File: config.mk
export PLATFORM = asap7
export DESIGN_NAME = rr_stream_mux
export DESIGN_NICKNAME = d
export VERILOG_FILES = /design/src/rtl/rr_stream_mux.sv
export SDC_FILE = /design/constraint.sdc
export NUM_CORES = 1
export LEC_CHECK = 0
export BUFFER_PORTS_ARGS = -buffer_cell BUFx2_ASAP7_75t_R
export CAP_MARGIN = 40
export CELL_PAD_IN_SITES_DETAIL_PLACEMENT = 0
export CELL_PAD_IN_SITES_GLOBAL_PLACEMENT = 1
export CORE_ASPECT_RATIO = 1.4
export CORE_MARGIN = 1
export CORE_UTILIZATION = 34
export CORNER = BC
export CTS_CLUSTER_SIZE = 25
export DETAILED_ROUTE_END_ITERATION = 8
export GPL_ROUTABILITY_DRIVEN = 0
export HOLD_SLACK_MARGIN = 15.0
export PLACE_DENSITY_LB_ADDON = 0.1
export SETUP_SLACK_MARGIN = 10.0
export SLEW_MARGIN = 20
export SYNTH_ARGS = -nofsm -noshare
export SYNTH_HDL_FRONTEND = slang
export SYNTH_SLANG_ARGS = --single-unit
File: constraint.sdc
# times in ps, capacitances in fF
create_clock -name clk_i -period 275 [get_ports clk_i]
set_clock_uncertainty 10 [all_clocks]
set_input_delay 13.75 -clock clk_i [delete_from_list [all_inputs] [get_ports clk_i]]
set_output_delay 13.75 -clock clk_i [all_outputs]
set_load 10 [all_outputs]
File: src/rtl/rr_stream_mux.sv
// N-to-1 valid/ready stream mux with round-robin arbitration,
// optional burst locking and a registered output stage.
module rr_stream_mux #(
  parameter int unsigned NUM_REQ    = 4,
  parameter int unsigned DATA_WIDTH = 64,
  parameter int unsigned MAX_BURST  = 1
) (
  input  logic                                 clk_i,
  input  logic                                 arst_ni,
  input  logic                                 flush_i,
  input  logic [NUM_REQ-1:0][DATA_WIDTH-1:0]   in_data_i,
  input  logic [NUM_REQ-1:0]                   in_valid_i,
  output logic [NUM_REQ-1:0]                   in_ready_o,
  output logic [DATA_WIDTH-1:0]                out_data_o,
  output logic [$clog2(NUM_REQ)-1:0]           out_index_o,
  output logic                                 out_valid_o,
  input  logic                                 out_ready_i
);

  localparam int unsigned IW = $clog2(NUM_REQ);
  localparam int unsigned CW = $clog2(MAX_BURST + 1);

  typedef enum logic {
    ARB,
    HOLD
  } state_e;

  state_e          state_q, state_d;
  logic [IW-1:0]   ptr_q, ptr_d;
  logic [IW-1:0]   owner_q, owner_d;
  logic [CW-1:0]   cnt_q, cnt_d;
  logic [CW-1:0]   cnt_inc;

  logic [DATA_WIDTH-1:0] data_q;
  logic [IW-1:0]         index_q;
  logic                  valid_q;

  logic          accept;
  logic          hold_ok;
  logic [IW-1:0] rr_start;
  logic [IW-1:0] rr_idx;
  logic          rr_found;
  logic [IW:0]   rr_sum;
  logic [IW-1:0] gnt_idx;
  logic          gnt_any;
  logic          xfer;

  // Explicit wrap keeps non-power-of-two channel counts correct.
  function automatic logic [IW-1:0] wrap_inc(input logic [IW-1:0] x);
    if (x == IW'(NUM_REQ - 1)) return '0;
    return x + 1'b1;
  endfunction

  assign accept  = ~valid_q | out_ready_i;
  assign hold_ok = (state_q == HOLD) & in_valid_i[owner_q];
  assign cnt_inc = cnt_q + 1'b1;

  always_comb begin
    rr_start = (state_q == HOLD) ? wrap_inc(owner_q) : ptr_q;
    rr_found = 1'b0;
    rr_idx   = '0;
    rr_sum   = '0;
    for (int i = 0; i < NUM_REQ; i++) begin
      rr_sum = {1'b0, rr_start} + (IW+1)'(i);
      if (rr_sum >= (IW+1)'(NUM_REQ))
        rr_sum = rr_sum - (IW+1)'(NUM_REQ);
      if (!rr_found && in_valid_i[rr_sum[IW-1:0]]) begin
        rr_found = 1'b1;
        rr_idx   = rr_sum[IW-1:0];
      end
    end
  end

  assign gnt_idx = hold_ok ? owner_q : rr_idx;
  assign gnt_any = hold_ok | rr_found;
  assign xfer    = arst_ni & accept & ~flush_i & gnt_any;

  always_comb begin
    in_ready_o = '0;
    if (xfer) in_ready_o[gnt_idx] = 1'b1;
  end

  always_comb begin
    state_d = state_q;
    ptr_d   = ptr_q;
    owner_d = owner_q;
    cnt_d   = cnt_q;
    if (flush_i) begin
      state_d = ARB;
      cnt_d   = '0;
    end else if (accept) begin
      if (hold_ok) begin
        cnt_d = cnt_inc;
        if (cnt_inc == CW'(MAX_BURST)) begin
          ptr_d   = wrap_inc(owner_q);
          cnt_d   = '0;
          state_d = ARB;
        end
      end else if (xfer) begin
        if (MAX_BURST == 1) begin
          ptr_d = wrap_inc(rr_idx);
        end else begin
          owner_d = rr_idx;
          cnt_d   = CW'(1);
          state_d = HOLD;
        end
      end else if (state_q == HOLD) begin
        ptr_d   = wrap_inc(owner_q);
        cnt_d   = '0;
        state_d = ARB;
      end
    end
  end

  always_ff @(posedge clk_i or negedge arst_ni) begin
    if (!arst_ni) begin
      state_q <= ARB;
      ptr_q   <= '0;
      owner_q <= '0;
      cnt_q   <= '0;
    end else begin
      state_q <= state_d;
      ptr_q   <= ptr_d;
      owner_q <= owner_d;
      cnt_q   <= cnt_d;
    end
  end

  always_ff @(posedge clk_i or negedge arst_ni) begin
    if (!arst_ni) begin
      data_q  <= '0;
      index_q <= '0;
      valid_q <= 1'b0;
    end else if (flush_i) begin
      valid_q <= 1'b0;
    end else if (xfer) begin
      data_q  <= in_data_i[gnt_idx];
      index_q <= gnt_idx;
      valid_q <= 1'b1;
    end else if (valid_q && out_ready_i) begin
      valid_q <= 1'b0;
    end
  end

  assign out_data_o  = data_q;
  assign out_index_o = index_q;
  assign out_valid_o = valid_q;

endmodule
==> results of run 1 <==
==> how the worst max path moves through the flow <==
stage               depth (start not counted)            startpoint  slack (ps)                         end
global placement                            7  ptr_q[1]$_DFFE_PN0P_          44  out_data_o[14]$_DFFE_PN0P_
finish                                      9  ptr_q[1]$_DFFE_PN0P_           5  out_data_o[22]$_DFFE_PN0P_
CTS                                         6  ptr_q[1]$_DFFE_PN0P_          11               in_ready_o[0]
detailed placement                          7  ptr_q[1]$_DFFE_PN0P_          41  out_data_o[63]$_DFFE_PN0P_
global route                                9  ptr_q[1]$_DFFE_PN0P_           1  out_data_o[25]$_DFFE_PN0P_
floorplan                                   6  ptr_q[1]$_DFFE_PN0P_          59               in_ready_o[2]
==> cells in the mapped netlist (all sizes together) <==
master and instances:
AO21 70, OAI21 1, OR2 1, BUF 49, XNOR2 1, DFFASRHQN 69
INV 72, NOR2 1, OA21 66, AOI221 1, AO221 65, AND3 4
OA22 1, TIEHI 1, NAND2 2, OA211 1, AOI21 1, AND2 198
OR4 1
==> power groups by stage <==
stage / sequential [mW] / combinational, mW / clock [mW]
after global routing: 0.629 / 2.20 / 0.285
after global placement: 0.633 / 1.71 / 0
final: 0.623 / 2.13 / 0.269
after floorplan: 0.628 / 1.37 / 0
after detailed placement: 0.633 / 1.71 / 0
after CTS: 0.622 / 1.97 / 0.275
==> stage by stage <==
step	power, mW	hold slack [ps]	instance area [um2]
after floorplan	2.00	-13.2	77.8
after global placement	2.34	7.95	104
after detailed placement	2.34	7.94	104
after CTS	2.87	-17.5	123
after global routing	3.11	15.0	140
final	3.02	16.7	140
==> final cells by class <==
cell class	count	share of cell area [%]
clock buffer	10	0.780
inverter	72	2.26
tie	69	2.15
timing repair buffer	798	43.0
tap	128	2.66
clock inverter	6	0.395
multi-input combinational	414	30.1
sequential	69	18.7
==> state kept, by name, summed over array words and instances (netlist names) <==
| register | flops |
|---|---|
| out_data_o | 64 |
| out_index_o | 2 |
| out_valid_o | 1 |
| ptr_q | 2 |
==> metal layers <==
| layer | share of wire, % | vias up |
|---|---|---|
| M6 | 0 | 0 |
| M7 | 0 | - |
| M4 | 12 | 211 |
| M3 | 48 | 714 |
| M1 | - | 3629 |
| M5 | 9.1 | 0 |
| M2 | 31 | 4833 |
==> cells by family after synthesis <==
family	after synthesis	share of synthesized area [%]
compound gates	206	30.8
simple gates	207	24.3
buf+inv	121	9.63
xor+xnor	1	0.214
flops	69	35.0
other cells	1	0.0585
==> timing repair <==
action | 4_1_cts | 5_1_grt
hold endpoints to repair | 135 | 66
endpoints found under the setup margin | 4 | 51
setup buffers | 3 | 3
gates resized for setup | 8 | 21
hold buffers | 227 | 215
pin swaps | 0 | 5
gates cloned | 1 | 2
==> cell usage in the layout (no fill, tap or decap), types with 2 or more instances in the layout <==
cell         netlist  final
AND2x2           198    184
AND2x4             0     14
AND3x1             4      4
AO21x1            70     70
AO221x1           64     64
BUFx10             0      3
BUFx16f            0      2
BUFx2             34    773
BUFx3             10     10
BUFx4              0      9
BUFx4f             1      2
BUFx6f             4      6
DFFASRHQNx1       69     69
INVx1             72     71
INVx4              0      2
INVx5              0      3
OA21x2            66     66
TIEHIx1            1     69
==> worst min-delay path: cells and delay by family <==
kind            cells  cell delay (ps)
buf+inv             4               46
compound gates      2               29
==> summary.md, run 1 <==
| Metric | Value |
|---|---|
| Fin util | `65.1%` |
| Max Cap Violations | `0` |
| Hold Fails Final Rpt | `0` |
| Largest area contributor in the netlist | `DFFASRHQNx1` |
| Pint | `1.65 mW` |
| Largest net degree at the start of global routing | `84` |
| Register area share after synthesis | `35.0%` |
| Warnings, synthesis | `1` |
| VDD IR max | `4.63 mV` |
| Longest Clk Path Bufs | `2` |
| Post-DP HPWL | `1820 um` |
| Clk network pwr share | `8.9%` |
| FMAX | `3.71 GHz` |
| Iteration-0 DRC Markers | `200` |
| DR WL/cell | `1.88 um` |
| Hold EP | `out_data_o[31]$_DFFE_PN0P_` |
| Die Y | `19.5 um` |
| Fin worst setup slack | `5.29 ps` |
| First-pass GRT wire length | `3970 um` |
| Post-route ant nets | `0` |
| Residual DRC | `0` |
| Grt M4 use | `4.33%` |
| Worst r2r dst | `out_data_o[22]$_DFFE_PN0P_` |
| Unrepaired setup endpoints after global routing | `yes` |
| CTS Buf Count | `9` |
| Post-Syn Instances | `605` |
| Grt M2 use | `21.5%` |
| DR vias/cell | `5.99` |
| Num Clock Sinks | `69` |
| Fillcell total | `1214` |
| Net Sw Frac | `45.3%` |
| Worst reg2reg path depth | `9` |
| Dpl ws | `40.6 ps` |
| Insertion delay to the later sink of the worst-skew pair | `48 ps` |
| Gr usage total | `11.1%` |
| CORE AREA | `216 um2` |
| CTS clk-pin slew, worst paths | `20 ps` |
| Nets | `1697` |
| Die area | `284 um2` |
| WS Path Type | `flop to flop` |
| Routed wl M3 | `1410 um` |
| Syn-to-layout area delta | `87.5%` |
| Diode count | `0` |
| Multi-input gate area | `42.2 um2` |
| Reg power frac | `20.6%` |
| Crit path DAT | `304 ps` |
| H-tree levels | `3` |
| Final setup fails | `0` |
| Switching power | `1.37 mW` |
| Fin. max-slew vios | `0` |
| Most area-consuming cells after synthesis | `DFFASRHQNx1 (35%), AND2x2 (23%), AO221x1 (12%), OA21x2 (9.0%), AO21x1 (8.2%)` |
| Crit-path cells | `AND2x2 -> AO21x1 -> AO221x2 -> BUFx3 -> BUFx6f -> AND2x2 -> OA21x2 -> AO221x1 -> BUFx2` |
| Hold path start | `in_data_i[31]` |
| FP Rows | `64` |
| Avg Inst Size Synth | `0.124 um2` |
| Final period utilization | `98.1%` |
| Drt pass-1 iters | `4` |
| FF/Latch Area | `26.2 um2` |
| Crit path max-delay family | `compound AO/OA/AOI/OAI gates` |
| Placed Cells | `1099` |
| DR vias | `9387` |
| Top Usage Layer GRT | `M2` |
| M2 WL | `910 um` |
| Rel. slew slack | `56.7%` |
| M4 WL | `358 um` |
| CP max FO | `40` |
| Layout cell share with drive strength beyond 1 | `75.5%` |
| Die width | `14.5 um` |
| Final Routed Wirelength | `2950 um` |
| Worst path max stage delay | `52 ps` |
| Measured slew at the worst slew-check pin | `139 ps` |
| GR Util M3 | `20.7%` |
| Pwr Density | `21600 mW/mm2` |
| Yosys cell types | `24` |
| Crit path top cell by count | `AND2x2` |
| Vias in the first global route | `8120` |
| Crit-path slowest cell | `DFFASRHQNx1` |
| CTS tree | `built` |
| WP data required | `310 ps` |
| Layout Cells excl Fill | `1566` |
| Worst setup SP type | `flop` |
| Seq cells post-synth | `69` |
| Leak | `82.2 nW` |
| GR Overflow Total | `0` |
| Setup TNS | `0 ps` |
| Starting density of the core | `34.7%` |
| CTS root buffer | `BUFx4` |
| Combinational fraction of design power | `70.5%` |
| Netlist Area Pre-Place | `74.8 um2` |
| Final min period | `270 ps` |
| Hold Path Cell Cnt | `6` |
| Critical Path End Type | `flop` |
| R2r setup slk | `5 ps` |
| Sum of buffers and inverters on the critical path | `3` |
| Yosys top cell area share | `35.0%` |
| Hold Crit Class | `primary input to flop` |
| R2R Path Start | `ptr_q[1]$_DFFE_PN0P_` |
| I/O Pins | `335` |
| Port Buffer Count | `334` |
| Outcome | `finished clean` |
Power figures use the tool's default switching activity.
==> run 2, diff against run 1 <==
--- a/config.mk
+++ b/config.mk
@@ -5,16 +5,16 @@
 export SDC_FILE = /design/constraint.sdc
 export NUM_CORES = 1
 export LEC_CHECK = 0
-export BUFFER_PORTS_ARGS = -buffer_cell BUFx2_ASAP7_75t_R
 export CAP_MARGIN = 40
 export CELL_PAD_IN_SITES_DETAIL_PLACEMENT = 0
 export CELL_PAD_IN_SITES_GLOBAL_PLACEMENT = 1
 export CORE_ASPECT_RATIO = 1.4
 export CORE_MARGIN = 1
-export CORE_UTILIZATION = 34
+export CORE_UTILIZATION = 40
 export CORNER = BC
 export CTS_CLUSTER_SIZE = 25
 export DETAILED_ROUTE_END_ITERATION = 8
+export DONT_BUFFER_PORTS = 1
 export GPL_ROUTABILITY_DRIVEN = 0
 export HOLD_SLACK_MARGIN = 15.0
 export PLACE_DENSITY_LB_ADDON = 0.1
==> run 2 against run 1 <==
The flow now finishes with violations (hold timing). Cell area fell by 24%. Non-clock buffer count down 437. Setup slack improved by 6.7 ps. Register-to-register slack better by 7 ps. Maximum frequency rose by 2.6%. Via count fell by 22%. Clock power increased by 13%. Critical path depth decreased by 1. Worst hold slack got worse by 30 ps. Die area shrank 13%. Wire length is 19% lower. Critical endpoint is now out_data_o[38]$_DFFE_PN0P_. Largest cell class is now multi-input combinational cells.
==> summary.md, run 2 (synthesized netlist as in run 1, its figures left out) <==
| Metric | Value |
|---|---|
| Outcome | `finished with violations` |
| Failing checks | `hold timing` |
| Post-route ant nets | `0` |
| CTS root buffer | `BUFx4` |
| DR WL/cell | `2.14 um` |
| Fin worst setup slack | `12.0 ps` |
| WP data required | `306 ps` |
| Worst r2r dst | `out_data_o[38]$_DFFE_PN0P_` |
| Setup TNS | `0 ps` |
| Nets | `1260` |
| H-tree levels | `3` |
| Multi-input gate area | `41.5 um2` |
| Die Y | `18.2 um` |
| Worst setup SP type | `flop` |
| VDD IR max | `6.11 mV` |
| Syn-to-layout area delta | `43.1%` |
| R2r setup slk | `12 ps` |
| CTS tree | `built` |
| Vias in the first global route | `6462` |
| Most frequent cells in the layout | `BUFx2 (342), AND2x2 (196), INVx1 (71), AO21x1 (70)` |
| Critical Path End Type | `flop` |
| First-pass GRT wire length | `3190 um` |
| GR Overflow Total | `0` |
| Rel. slew slack | `59.8%` |
| DR vias/cell | `6.57` |
| Iteration-0 DRC Markers | `235` |
| Num Clock Sinks | `69` |
| Hold Fails Final Rpt | `48` |
| Drt pass-1 iters | `4` |
| Final min period | `263 ps` |
| Setup crit end | `out_data_o[38]$_DFFE_PN0P_` |
| Unrepaired setup endpoints after global routing | `yes` |
| Post-DP HPWL | `1580 um` |
| Number of flip-flops in the largest register | `64` |
| Starting density of the core | `40.8%` |
| Dpl ws | `44.8 ps` |
| Crit path DAT | `294 ps` |
| Longest Clk Path Bufs | `2` |
| Residual DRC | `0` |
| CP max FO | `42` |
| Min Hold Slack | `-13.0 ps` |
| Setup crit start | `ptr_q[1]$_DFFE_PN0P_` |
| CTS clk-pin slew, worst paths | `16 ps` |
| Hold path start | `in_data_i[197]` |
| FP Rows | `59` |
| Final Routed Wirelength | `2390 um` |
| Layout cell share with drive strength beyond 1 | `64.8%` |
| CTS Buf Count | `9` |
| Final period utilization | `95.6%` |
| Port Buffer Count | `0` |
| Fillcell total | `951` |
| Fin. max-slew vios | `0` |
| Routed wl M3 | `1120 um` |
| WS Path Type | `flop to flop` |
| Hold Crit Class | `primary input to flop` |
| Insertion delay to the later sink of the worst-skew pair | `47 ps` |
| CORE AREA | `183 um2` |
| Largest net degree at the start of global routing | `77` |
| FMAX | `3.80 GHz` |
| Pwr Density | `25300 mW/mm2` |
| Diode count | `0` |
| M4 WL | `341 um` |
| Die width | `13.6 um` |
| Max Cap Violations | `0` |
| Die area | `246 um2` |
| I/O Pins | `335` |
| Gr usage total | `10.4%` |
| Commonest non-fill, non-tap cell in the layout | `BUFx2` |
| Worst reg2reg path depth | `8` |
| Final setup fails | `0` |
| FF/Latch Area | `26.2 um2` |
| Measured slew at the worst slew-check pin | `129 ps` |
| Leak | `61.3 nW` |
| R2R Path Start | `ptr_q[1]$_DFFE_PN0P_` |
| DR vias | `7350` |
| M2 WL | `709 um` |
## run 2: final cells by class
type	count	area share, %
well taps	118	3.21
clock buffers	14	1.69
inverters	72	2.96
clock inverters	2	0.136
multi-input cells	414	38.8
repair buffers	361	26.0
flip-flops and latches	69	24.4
tie cells	69	2.82
## run 2: what timing repair did
item,4_1_cts,5_1_grt
setup endpoints to repair,3,19
hold buffers,155,187
hold endpoints to repair,137,77
setup buffers,0,3
pin swaps,0,3
cloned,0,2
## run 2: stage by stage
stage	instances	util (%)	instance area (um2)	hold WS, ps	power (mW)
floorplan	673	-	77.8	-13.2	2.00
global placement	754	42.9	78.6	-11.7	2.06
detailed placement	754	42.9	78.6	-11.2	2.06
CTS	925	50.2	92.0	-28.3	2.56
global route	1119	58.4	107	-16.7	2.79
finish	1119	58.4	107	-13.0	2.71
## run 2: metal layers
metal	global-route usage (%)	share of wire, %	vias up
M4	5.61	14	222
M1	-	-	2755
M2	19.1	30	3729
M6	0	0	0
M5	6.93	9.5	0
M7	0	0	-
M3	20.0	47	644
## run 2: critical path: stages, from the launching register on
cell and delay (ps):
DFFASRHQNx1 52, AND2x2 20, AO21x1 18, AO221x2 36
BUFx3 18, BUFx6f 15, AND2x2 29, OA21x2 16
AO221x1 21
## run 2: worst min path at each step
stage	endpoint	cells after the start
after floorplan	out_data_o[0]$_DFFE_PN0P_	0
after global placement	out_data_o[27]$_DFFE_PN0P_	0
after detailed placement	out_data_o[27]$_DFFE_PN0P_	0
after CTS	out_valid_o$_DFFE_PN0P_	3
after global routing	out_data_o[40]$_DFFE_PN0P_	3
final	out_data_o[5]$_DFFE_PN0P_	3
## run 2: power breakdown
part,switching [mW],internal [mW]
registers,0.0506,0.573
logic,1.07,0.713
clock network,0.138,0.167
total,1.26,1.45
